**src/rtl/dunit_controller_pkg.sv**
```systemverilog
// Shared definitions for the debug-unit controller: host opcodes, FSM encodings
// and the register-file dump length.
package dunit_controller_pkg;

  localparam logic [2:0] OP_CLEAR     = 3'd0;
  localparam logic [2:0] OP_LOAD      = 3'd1;
  localparam logic [2:0] OP_RUN       = 3'd2;
  localparam logic [2:0] OP_STEP      = 3'd3;
  localparam logic [2:0] OP_DUMP_REG  = 3'd4;
  localparam logic [2:0] OP_DUMP_MEM  = 3'd5;

  localparam int unsigned REG_COUNT = 32;

  typedef enum logic [2:0] {
    ST_IDLE,
    ST_LOAD,
    ST_RUN,
    ST_STEP,
    ST_DREG,
    ST_DMEM
  } state_t;

  typedef enum logic [1:0] {
    RB_IDLE,
    RB_ADDR,
    RB_WAIT,
    RB_HOLD
  } rb_state_t;

endpackage

```
**src/rtl/dunit_controller_readback.sv**
```systemverilog
// Readback sequencer: walks addresses 0..count-1 against a one-cycle-latency
// read port and streams each word out with a valid/ready hold register.
module dunit_readback_seq
  import dunit_controller_pkg::*;
#(
  parameter int unsigned NB_DATA = 32,
  parameter int unsigned NB_CNT  = 9
) (
  input  logic               i_clk,
  input  logic               i_reset,
  input  logic               i_start,
  input  logic [NB_CNT-1:0]  i_count,
  input  logic [NB_DATA-1:0] i_rdata,
  input  logic               i_rsp_ready,
  output logic [NB_CNT-1:0]  o_addr,
  output logic               o_rsp_valid,
  output logic [NB_DATA-1:0] o_rsp_data,
  output logic               o_done
);

  rb_state_t          r_state;
  logic [NB_CNT-1:0]  r_addr;
  logic [NB_CNT-1:0]  r_last;
  logic               r_valid;
  logic [NB_DATA-1:0] r_data;
  logic               w_last_hs;

  // Final handshake of the walk; the parent leaves its dump state on it.
  always_comb begin
    w_last_hs = (r_state == RB_HOLD) && i_rsp_ready && (r_addr == r_last);
  end

  // Address present one cycle, capture the read data the next, then hold it
  // on the stream until the consumer takes it.
  always_ff @(posedge i_clk) begin
    if (i_reset) begin
      r_state <= RB_IDLE;
      r_addr  <= '0;
      r_last  <= '0;
      r_valid <= 1'b0;
      r_data  <= '0;
    end else begin
      case (r_state)
        RB_IDLE: begin
          if (i_start) begin
            r_addr  <= '0;
            r_last  <= i_count - NB_CNT'(1);
            r_state <= RB_ADDR;
          end
        end
        RB_ADDR: r_state <= RB_WAIT;
        RB_WAIT: begin
          r_data  <= i_rdata;
          r_valid <= 1'b1;
          r_state <= RB_HOLD;
        end
        RB_HOLD: begin
          if (i_rsp_ready) begin
            r_valid <= 1'b0;
            if (r_addr == r_last) begin
              r_addr  <= '0;
              r_state <= RB_IDLE;
            end else begin
              r_addr  <= r_addr + NB_CNT'(1);
              r_state <= RB_ADDR;
            end
          end
        end
        default: begin
          r_valid <= 1'b0;
          r_state <= RB_IDLE;
        end
      endcase
    end
  end

  assign o_addr      = r_addr;
  assign o_rsp_valid = r_valid;
  assign o_rsp_data  = r_data;
  assign o_done      = w_last_hs;

endmodule

```
**src/rtl/dunit_controller.sv**
```systemverilog
// Debug-unit controller: accepts host commands to load instruction memory,
// run/step the pipeline, and dump the register file or data memory.
module dunit_controller
  import dunit_controller_pkg::*;
#(
  parameter int unsigned NB_REG   = 32,
  parameter int unsigned NB_WIDHT = 9,
  parameter int unsigned NB_ADDR  = 5
) (
  input  logic                i_clk,
  input  logic                i_reset,
  input  logic                i_cmd_valid,
  output logic                o_cmd_ready,
  input  logic [2:0]          i_cmd_op,
  input  logic [NB_REG-1:0]   i_cmd_data,
  input  logic                i_halt,
  input  logic [NB_REG-1:0]   i_dunit_reg,
  input  logic [NB_REG-1:0]   i_dunit_mem_data,
  output logic                o_dunit_clk_en,
  output logic                o_dunit_reset_pc,
  output logic                o_dunit_w_mem,
  output logic [NB_REG-1:0]   o_dunit_mem_addr,
  output logic [NB_REG-1:0]   o_dunit_data_if,
  output logic [NB_ADDR-1:0]  o_dunit_addr,
  output logic [NB_WIDHT-1:0] o_dunit_addr_data,
  output logic                o_rsp_valid,
  input  logic                i_rsp_ready,
  output logic [NB_REG-1:0]   o_rsp_data,
  output logic                o_halted,
  output logic                o_cmd_err,
  output logic [NB_REG-1:0]   o_cycle_cnt
);

  state_t              r_state;
  logic                r_cmd_ready;
  logic                r_clk_en;
  logic                r_reset_pc;
  logic                r_w_mem;
  logic                r_halted;
  logic                r_cmd_err;
  logic [NB_REG-1:0]   r_ptr;
  logic [NB_REG-1:0]   r_mem_addr;
  logic [NB_REG-1:0]   r_data_if;
  logic [NB_REG-1:0]   r_cycle_cnt;

  logic                w_accept;
  logic                w_clk_en;
  logic                w_rb_start;
  logic                w_rb_done;
  logic [NB_WIDHT-1:0] w_dmem_n;
  logic [NB_WIDHT-1:0] w_rb_count;
  logic [NB_WIDHT-1:0] w_rb_addr;
  logic [NB_REG-1:0]   w_rb_rdata;

  // Command decode and pipeline enable. In RUN the enable is masked by i_halt
  // in the same cycle so the halting cycle itself is never clocked.
  always_comb begin
    w_accept   = i_cmd_valid && r_cmd_ready;
    w_dmem_n   = i_cmd_data[NB_WIDHT-1:0];
    w_rb_start = w_accept && ((i_cmd_op == OP_DUMP_REG) ||
                              ((i_cmd_op == OP_DUMP_MEM) && (w_dmem_n != '0)));
    w_rb_count = (i_cmd_op == OP_DUMP_MEM) ? w_dmem_n : NB_WIDHT'(REG_COUNT);
    w_rb_rdata = (r_state == ST_DMEM) ? i_dunit_mem_data : i_dunit_reg;
    w_clk_en   = r_clk_en && !((r_state == ST_RUN) && i_halt);
  end

  // Main FSM with registered outputs, load pointer and cycle counter.
  always_ff @(posedge i_clk) begin
    if (i_reset) begin
      r_state     <= ST_IDLE;
      r_cmd_ready <= 1'b1;
      r_clk_en    <= 1'b0;
      r_reset_pc  <= 1'b0;
      r_w_mem     <= 1'b0;
      r_halted    <= 1'b0;
      r_cmd_err   <= 1'b0;
      r_ptr       <= '0;
      r_mem_addr  <= '0;
      r_data_if   <= '0;
      r_cycle_cnt <= '0;
    end else begin
      r_reset_pc <= 1'b0;
      r_w_mem    <= 1'b0;
      r_cmd_err  <= 1'b0;
      if (w_clk_en && (r_cycle_cnt != '1)) begin
        r_cycle_cnt <= r_cycle_cnt + NB_REG'(1);
      end
      case (r_state)
        ST_IDLE: begin
          if (w_accept) begin
            case (i_cmd_op)
              OP_CLEAR: begin
                r_ptr       <= '0;
                r_halted    <= 1'b0;
                r_cycle_cnt <= '0;
                r_reset_pc  <= 1'b1;
              end
              OP_LOAD: begin
                r_state     <= ST_LOAD;
                r_cmd_ready <= 1'b0;
                r_w_mem     <= 1'b1;
                r_reset_pc  <= 1'b1;
                r_mem_addr  <= r_ptr;
                r_data_if   <= i_cmd_data;
                r_ptr       <= r_ptr + NB_REG'(4);
              end
              OP_RUN: begin
                if (r_halted) begin
                  r_cmd_err <= 1'b1;
                end else begin
                  r_state     <= ST_RUN;
                  r_cmd_ready <= 1'b0;
                  r_clk_en    <= 1'b1;
                end
              end
              OP_STEP: begin
                if (r_halted) begin
                  r_cmd_err <= 1'b1;
                end else begin
                  r_state     <= ST_STEP;
                  r_cmd_ready <= 1'b0;
                  r_clk_en    <= 1'b1;
                end
              end
              OP_DUMP_REG: begin
                r_state     <= ST_DREG;
                r_cmd_ready <= 1'b0;
              end
              OP_DUMP_MEM: begin
                if (w_dmem_n != '0) begin
                  r_state     <= ST_DMEM;
                  r_cmd_ready <= 1'b0;
                end
              end
              default: r_cmd_err <= 1'b1;
            endcase
          end
        end
        ST_LOAD: begin
          r_state     <= ST_IDLE;
          r_cmd_ready <= 1'b1;
        end
        ST_RUN: begin
          if (i_halt) begin
            r_clk_en    <= 1'b0;
            r_halted    <= 1'b1;
            r_state     <= ST_IDLE;
            r_cmd_ready <= 1'b1;
          end
        end
        ST_STEP: begin
          if (i_halt) begin
            r_halted <= 1'b1;
          end
          r_clk_en    <= 1'b0;
          r_state     <= ST_IDLE;
          r_cmd_ready <= 1'b1;
        end
        ST_DREG, ST_DMEM: begin
          if (w_rb_done) begin
            r_state     <= ST_IDLE;
            r_cmd_ready <= 1'b1;
          end
        end
        default: begin
          r_clk_en    <= 1'b0;
          r_state     <= ST_IDLE;
          r_cmd_ready <= 1'b1;
        end
      endcase
    end
  end

  dunit_readback_seq #(
    .NB_DATA (NB_REG),
    .NB_CNT  (NB_WIDHT)
  ) u_readback (
    .i_clk       (i_clk),
    .i_reset     (i_reset),
    .i_start     (w_rb_start),
    .i_count     (w_rb_count),
    .i_rdata     (w_rb_rdata),
    .i_rsp_ready (i_rsp_ready),
    .o_addr      (w_rb_addr),
    .o_rsp_valid (o_rsp_valid),
    .o_rsp_data  (o_rsp_data),
    .o_done      (w_rb_done)
  );

  assign o_cmd_ready       = r_cmd_ready;
  assign o_dunit_clk_en    = w_clk_en;
  assign o_dunit_reset_pc  = r_reset_pc;
  assign o_dunit_w_mem     = r_w_mem;
  assign o_dunit_mem_addr  = r_mem_addr;
  assign o_dunit_data_if   = r_data_if;
  assign o_dunit_addr      = w_rb_addr[NB_ADDR-1:0];
  assign o_dunit_addr_data = w_rb_addr;
  assign o_halted          = r_halted;
  assign o_cmd_err         = r_cmd_err;
  assign o_cycle_cnt       = r_cycle_cnt;

endmodule

```
**config.mk**
```make
export PLATFORM = ihp-sg13g2
export DESIGN_NAME = dunit_controller
export DESIGN_NICKNAME = d
export VERILOG_FILES = /design/src/rtl/dunit_controller_pkg.sv /design/src/rtl/dunit_controller_readback.sv /design/src/rtl/dunit_controller.sv
export SDC_FILE = /design/constraint.sdc
export NUM_CORES = 1
export LEC_CHECK = 0
export CAP_MARGIN = 20
export CORE_MARGIN = 20
export CORE_UTILIZATION = 57
export DETAILED_ROUTE_END_ITERATION = 6
export DONT_BUFFER_PORTS = 1
export GPL_TIMING_DRIVEN = 0
export PLACE_DENSITY = 0.79
export SYNTH_ARGS = -nofsm -noshare
export SYNTH_HDL_FRONTEND = slang
export SYNTH_SLANG_ARGS = --single-unit
```
**constraint.sdc**
```tcl
create_clock -name i_clk -period 1.49 [get_ports i_clk]
set_clock_uncertainty 0.15 [all_clocks]
set_input_delay 0.298 -clock i_clk [delete_from_list [all_inputs] [get_ports i_clk]]
set_output_delay 0.298 -clock i_clk [all_outputs]
set_load 0.01 [all_outputs]
```
## Yosys cells after proc, flatten, opt, wreduce, memory -nomap -nowiden

Index checks and enable logic that the tools add are counted.

| cells by class | value |
|---|---|
| add/subtract/negate cells | 4 |
| equal/unequal tests | 30 |
| multiplexer cells | 44 |
| bitwise gates (word level) | 3 |
| reduce and logical (&&, ||, !) cells | 36 |

Operators with widths:

| kind | number |
|---|---|
| 32-bit 2-to-1 mux | 5 |
| 32-bit one-hot mux with 2 select lines | 1 |
| 9-bit 2-to-1 mux | 4 |
| 32-bit by 1-bit adder with 32-bit output (second input constant) | 1 |
| 32-bit by 3-bit adder with 32-bit output (second input constant) | 1 |
| 32-bit != test (second input constant) | 1 |
| 3-bit 2-to-1 mux | 6 |
| 9-bit one-hot mux with 2 select lines | 1 |
| 1-bit 2-to-1 mux | 16 |
| 3-bit one-hot mux with 5 select lines | 1 |
| 3-bit by 2-bit equality test with 1-bit output (second input constant) | 4 |
| 3-bit equality test (second input constant) | 4 |
| 3-bit != test (second input constant) | 4 |
| 2-bit != test (second input constant) | 5 |
| 2-bit OR reduction | 5 |
| 9-bit by 1-bit adder with 9-bit output (second input constant) | 1 |
| 9-bit equality test | 1 |
| 1-bit one-hot mux with 3 select lines | 3 |
| 3-bit one-hot mux with 3 select lines | 1 |
| 3-bit AND reduction | 3 |
| 9-bit nonzero test | 1 |
| 9-bit by 1-bit subtractor with 9-bit output (second input constant) | 1 |
| 1-bit logical AND | 8 |
| 2-bit by 1-bit != test with 1-bit output (second input constant) | 4 |
| 21 further kinds | 35 |

| word-level totals | value |
|---|---|
| register bits | 190 |
| bits of input ports | 104 |
| output and inout bits | 149 |
| word-level logic and storage cells | 133 |

## Longest topological paths before layout

Gate-level depths: netlist of run 1.

| logic depth | value |
|---|---|
| word-level depth | 9 |
| depth in mapped cells | 10 |
| mapped depth without buffers | 5 |

## Modules after synthesis

A second synthesis of run 1 with hierarchy kept.

| second synthesis, totals | value |
|---|---|
| cell total of the unflattened synthesis | 1,103 |
| area, all modules | 17,828.3 sq um |

Modules (own cells, without submodules):

| module | instances | cells each | area each (sq um) |
|---|---|---|---|
| dunit_controller | 1 | 831 | 13,252.3 |
| dunit_readback_seq | 1 | 272 | 4,575.9 |

## Worst setup path after synthesis of run 1

OpenSTA, ideal clock, no wires.

| timing | value |
|---|---|
| path kind | reg2reg |
| start point | register r_cycle_cnt[5] (netlist: o_cycle_cnt[5]) |
| end point | register r_cycle_cnt[20] (netlist: o_cycle_cnt[20]) |
| setup time | 0.122 ns |
| arrival | 1.256 ns |
| path slack | -0.038 ns |
| cell stages (with the launch flop) | 10 |
| buffers on the path | 4 |
| cells stage by stage | dfrbpq_1 and4_1 buf_2 and3_1 buf_2 nand4_1 buf_4 buf_8 nor3_1 mux2_1 |

| on the way | value |
|---|---|
| longest elaborated chain between the ends | 6 |
| elaborated cells between the ends (all ways) | 7 |
| those cells by class | add/sub: 1; eq/ne: 1; mux: 4; reduce/logical: 1 |

Ends and longest elaborated chain:

| element | RTL line | RTL |
|---|---|---|
| from (decl) | dunit_controller.sv:44 | `logic [NB_REG-1:0] r_cycle_cnt;` |
| from (signal assigned) | dunit_controller.sv:86 | `r_cycle_cnt <= r_cycle_cnt + NB_REG'(1);` |
| branches (longest 2 deep; another with 32-bit by 1-bit adder with 32-bit output) | n/a |  |
| 32-bit 2-to-1 mux * | dunit_controller.sv:85 | `if (w_clk_en && (r_cycle_cnt != '1)) begin` |
| 32-bit 2-to-1 mux | dunit_controller.sv:91 | `case (i_cmd_op)` |
| 32-bit 2-to-1 mux | dunit_controller.sv:90 | `if (w_accept) begin` |
| 32-bit 2-to-1 mux * | dunit_controller.sv:88 | `case (r_state)` |

Mark *: on every way between the ends.
A chain may end at the register's enable or synchronous reset.

## Final worst setup path of run 1

| timing | value |
|---|---|
| start point | register r_cmd_ready (netlist: o_cmd_ready) |
| end point | register r_data_if[20] (netlist: o_dunit_data_if[20]) |

| on the way | value |
|---|---|
| longest elaborated chain between the ends | 2 |

Ends and longest elaborated chain:

| element | RTL line | RTL |
|---|---|---|
| from (decl) | dunit_controller.sv:35 | `logic r_cmd_ready;` |
| from (signal assigned) | dunit_controller.sv:71 | `r_cmd_ready <= 1'b1;` |
| from (signal assigned) | dunit_controller.sv:100 | `r_cmd_ready <= 1'b0;` |
| from (signal assigned) | dunit_controller.sv:112 | `r_cmd_ready <= 1'b0;` |
| 1-bit logical AND | dunit_controller.sv:58 | `w_accept = i_cmd_valid && r_cmd_ready;` |
| 3-bit AND reduction (no line) | n/a |  |
| to (signal assigned) | dunit_controller.sv:104 | `r_data_if <= i_cmd_data;` |
| to (decl) | dunit_controller.sv:43 | `logic [NB_REG-1:0] r_data_if;` |

No other way between the ends.

==> impl_metrics.ini, run 1 <==
[global_route]
grt_first_pass_wirelength_mm = 69.2
grt-ovfl-total = 0
grt_start_max_net_pins = 17
track_usage = 0.128
antenna_found_initial = 0
grt_pass1_vias = 9132

[synthesis]
ys_seq_area_frac = 0.511
ys_types = 36
syn-instance-count = 1093
yosysTopAreaCell = dfrbpq_1
netlist_top_cells_area = dfrbpq_1, nand2_1, a21oi_1, nor2_1, mux2_1
synth_warnings = 1
synth_top_area_share = 0.511
ys.flop_type = dfrbpq_1
ys_seq_elements = 186
synth_area_um2 = 17800
syn_area_per_cell_um2 = 16.3

[floorplan]
core_um2 = 30700
io_pins = 253
fp.dieH_um = 217
num_tap_cells = 0
die_area_um2 = 47000
die_x_um = 217
start_util = 0.581
rows = 46

[setup_path]
cp_num_buf_inv = 6
endpoint_kind = flop
slowest_stage = dfrbpq_2
worst_ep_required_time_ns = 1.58
r2r_cells = 11
cp_top_family = buffers and inverters
path_cells = nand3b_1, buf_2, buf_8, or2_2, nor2_2, buf_8, buf_8, buf_16, buf_16, nand2_2, a21oi_2
cpMostUsedCell = buf_8
cp.arrival_ns = 1.63
crit_cells = 11
start_kind = flop
worstPathMaxFanout = 8
crit_type = flop to flop
slowest_delay_ns = 0.23

[timing]
final.min_clock_period_ns = 1.54
tightest_slew_ns = 0.280
min_period_over_period = 1.03
max_slew_margin = 0.888
whs_ns = 0.0124
setup_viol = 46
fmax_ghz = 0.649
hold_viol = 0
final.setup.worst_slack_ns = -0.0503
rsz0062_at_grt = yes
drv_fanout = 1
slew_violations = 0

[cells_and_area]
final_cell_mix = tiehi, dfrbpq_1, nand2_1, buf_1, nor2_1
area_delta_synth_final_pct = 39.5
drive_gt1_frac = 0.212
finalInstanceArea_um2 = 24900
final_common_cell = tiehi
nets = 1640
instances_no_fill = 1541
antennaDiodeCount = 0

[status]
status = complete, but fails checks
violations = max-fanout violations, negative setup slack

[clocking]
cts_buffers = 49
clk_pin_slew_ns = 0.03
clockBufferDepth = 3
htreeDepth = 5
tritoncts = built
root_buffer = buf_8
clk_latency_ns = 0.37
clock_sinks = 186

[placed_design]
place_inst = 1334
io_buffers = 0
post_dp_cell_area_um2 = 19600
place_congestion = 0.642
place.detailed.hpwl_mm = 31.7

[pwr]
p_per_area_nw_per_um2 = 512
leakagePower_nw = 596
vdd_drop_max_uv = 6700
power_mw = 12.8

[detailed_routing]
dr.pass1.iters = 4
drt_iter0_markers = 837
vias = 9754
route.detailed.drc = 0
routed_via_density = 6.33
wl_per_cell_um = 32.4
drt_wl_total_mm = 49.9
antenna_left = 0

[hold_path]
whs_path_depth = 3
hold_path_class = primary input to flop

[job]
drv_cap = 0
-- repair_timing --
| action | CTS | global route |
|---|---|---|
| hold buffers | 71 | 2 |
| resized for setup | 127 | 195 |
| setup buffers | 39 | 52 |
| endpoints found under the hold margin | 57 | 1 |
| pin swaps | 28 | 75 |
| setup endpoints to repair | 154 | 155 |
-- power by group --
group | switching (mW) | internal [mW]
clock | 1.65 | 3.21
sequential | 0.0898 | 6.91
combinational | 0.459 | 0.434
-- cells in the mapped netlist (all sizes together) (6+ instances only) --
library cell  count
nor4             20
a21oi           108
o21ai            46
xor2             21
dfrbpq          186
inv              21
nand3            29
or4               6
nor2            127
and4             11
and3             14
xnor2             9
nand2b            9
mux2             45
buf             112
nor3             60
and2             28
nand4            35
or3              19
nand2           166
-- final cells by class --
cell class,count,area (µm²)
fill,1057,5830
tie,188,1360
inverter,21,114
clock inverter,6,32.7
clock buffer,50,1510
timing repair buffer,218,3120
multi-input combinational,772,8050
sequential,186,9170
buffer,100,1510
-- metal layers --
metal   vias to the layer above  GRT usage  routed length (µm)
Metal1                     4571          -                   -
Metal5                        -          0                  10
Metal4                        2     0.0124                3940
Metal2                     4592      0.338               26400
Metal3                      589      0.180               19600
-- tightest hold or removal path, cell delays in order --
cell and delay, ns:
mux2_1 0.11, nor2_1 0.06, nor3_1 0.04
-- sequential cells by signal, summed over array words and instances, names as in the netlist --
register / cells
o_cycle_cnt: 32
o_dunit_data_if: 32
u_readback.o_rsp_data: 32
o_dunit_mem_addr: 30
r_ptr: 30
u_readback.o_addr: 9
u_readback.r_last: 9
r_state: 3
u_readback.r_state: 2
o_cmd_err: 1
o_cmd_ready: 1
o_dunit_reset_pc: 1
o_dunit_w_mem: 1
o_halted: 1
r_clk_en: 1
u_readback.o_rsp_valid: 1
-- cells by family (layout without fill, tap and decap cells) --
logic type | Yosys count | after routing | share of synthesized area
other cells | 2 | 188 | 0.000814
xor+xnor | 30 | 30 | 0.0244
flops | 186 | 186 | 0.511
buf+inv | 133 | 395 | 0.0673
mux | 45 | 45 | 0.0458
compound gates | 161 | 161 | 0.0842
simple gates | 536 | 536 | 0.267
-- path summary, 6_finish.rpt --
path / slack, ns / startpoint / endpoint
worst min register to register: 0.15 / u_readback.r_last[7] / u_readback.r_last[7]
worst min-delay path: 0.01 / i_dunit_reg[25] / u_readback.o_rsp_data[25]
worst max-delay path: -0.05 / o_cmd_ready / o_dunit_data_if[20]
worst max register to register: -0.05 / o_cmd_ready / o_dunit_data_if[20]
-- through the flow --
step	setup slack, ns	utilization	setup TNS (ns)
5_1_grt	-0.133	0.810	-6.21
2_1_floorplan	-0.00745	-	-0.264
6_report	-0.0503	0.810	-0.983
4_1_cts	-0.0409	0.756	-0.0743
3_3_place_gp	-0.249	0.625	-21.65
3_5_place_dp	-0.538	0.638	-50.67
No activity file was read; power rests on OpenSTA's default activity.
==> inputs of run 2 (changes only) <==
Settings changed: TNS_END_PERCENT set to 50.
==> impl_metrics.ini, run 2 (synthesis gave the netlist of run 1 again) <==
[global_route]
antenna_found_initial = 0
grt_start_max_net_pins = 17
track_usage = 0.126
grt_pass1_vias = 9102
grt_first_pass_wirelength_mm = 68.5
grt-ovfl-total = 0

[floorplan]
die_x_um = 217
fp.dieH_um = 217
num_tap_cells = 0
rows = 46
die_area_um2 = 47000
core_um2 = 30700
start_util = 0.581
io_pins = 253

[detailed_routing]
wl_metal4_mm = 4.61
antenna_left = 0
vias = 9775
route.detailed.drc = 0
dr.pass1.iters = 4
drt_iter0_markers = 645
metal2_length_mm = 26.0
wl_metal3_mm = 19.8
drt_wl_total_mm = 50.5
routed_via_density = 6.37
wl_per_cell_um = 32.9

[placed_design]
place_congestion = 0.642
io_buffers = 0
preCtsSetupSlack_ns = -0.538
post_dp_cell_area_um2 = 19600
place_inst = 1334
place.detailed.hpwl_mm = 31.7

[cells_and_area]
num-fill-cells = 1016
instances_no_fill = 1534
finalInstanceArea_um2 = 25200
regArea_um2 = 9170
antennaDiodeCount = 0
final_common_cell = tiehi
drive_gt1_frac = 0.231
nets = 1633
area_delta_synth_final_pct = 41.1
post-route-util = 0.819
multi_input_area_um2 = 8140
final_cell_mix = tiehi, dfrbpq_1, nand2_1, nor2_1, buf_1

[timing]
final.min_clock_period_ns = 1.61
tightest_slew_ns = 0.308
whs_ns = 0.0185
hold_viol = 0
fmax_ghz = 0.620
setup_viol = 90
fin_tns_setup_ns = -3.23
drv_fanout = 1
max_slew_margin = 0.877
rsz0062_at_grt = yes
final.setup.worst_slack_ns = -0.123
min_period_over_period = 1.08
slew_violations = 0

[clocking]
htreeDepth = 5
cts_buffers = 49
clockBufferDepth = 3
root_buffer = buf_8
clk_pin_slew_ns = 0.03
clock_sinks = 186
tritoncts = built
clk_latency_ns = 0.37

[pwr]
p_switching_mw = 2.20
vdd_drop_max_uv = 11500
leakagePower_nw = 592
netSwitchingFraction = 0.173
p_int_mw = 10.6
power_frac_clock = 0.380
p_per_area_nw_per_um2 = 507
combPwrFrac = 0.072
power_mw = 12.8
seqPwrFrac = 0.548

[setup_path]
slowest_stage = dfrbpq_1
endpoint_kind = flop
crit_type = flop to flop
worstPathMaxFanout = 5
start_kind = flop
path_cells = nand4_1, buf_2, nor3_2, nand4_1, buf_2, nor4_2, mux2_1
worst_ep_required_time_ns = 1.59
slowest_delay_ns = 0.28
cp.arrival_ns = 1.72

[status]
status = complete, but fails checks
violations = max-fanout violations, negative setup slack

[hold_path]
hold_path_class = primary input to flop

[job]
drv_cap = 0
==> run 2: changes by cell type in the layout (fill, tap and decap cells not counted), sizes merged <==
| cell | before | now |
|---|---|---|
| buf | 295 | 288 |
==> run 2: final timing paths <==
kind / start / to / slack [ns] / cells past startpoint
worst min register to register: u_readback.r_last[5] / u_readback.r_last[5] / 0.16 / 2
worst max register to register: o_cycle_cnt[15] / o_cycle_cnt[25] / -0.12 / 7
worst max-delay path: o_cycle_cnt[15] / o_cycle_cnt[25] / -0.12 / 7
worst min-delay path: i_dunit_reg[25] / u_readback.o_rsp_data[25] / 0.02 / 3
==> run 2: worst max-delay path, delay by kind of cell (launching register included) <==
kind | cells | cell delay, ns
simple gates | 4 | 0.61
flops | 1 | 0.28
buf+inv | 2 | 0.27
mux | 1 | 0.19
==> run 2: final cells by class <==
cell class,instances,share of cell area
buffer,104,0.0666
clock buffer,50,0.0601
clock inverter,6,0.00130
inverter,21,0.00454
multi-input combinational,772,0.324
sequential,186,0.365
tie,188,0.0542
timing repair buffer,207,0.125
==> run 2: power groups by stage <==
stage | registers (mW) | clock network [mW] | logic, mW
detailed placement | 7.05 | 0 | 0.493
CTS | 6.99 | 4.82 | 0.681
global placement | 7.04 | 0 | 0.451
finish | 7.00 | 4.85 | 0.912
floorplan | 7.01 | 0 | 0.354
global route | 7.00 | 5.09 | 0.970
==> run 2: timing repair <==
action | in CTS | in global routing
hold endpoints to repair | 57 | 1
hold buffers | 71 | 2
setup buffers | 35 | 45
pin swaps | 28 | 72
setup endpoints to repair | 154 | 157
resized for setup | 121 | 246
==> run 2: layer usage <==
layer / track usage / vias to the layer above / share of wire
Metal1: - / 4563 / -
Metal2: 0.335 / 4653 / 0.52
Metal3: 0.179 / 555 / 0.39
Metal4: 0.00972 / 4 / 0.091
Metal5: 0 / - / 0.00014
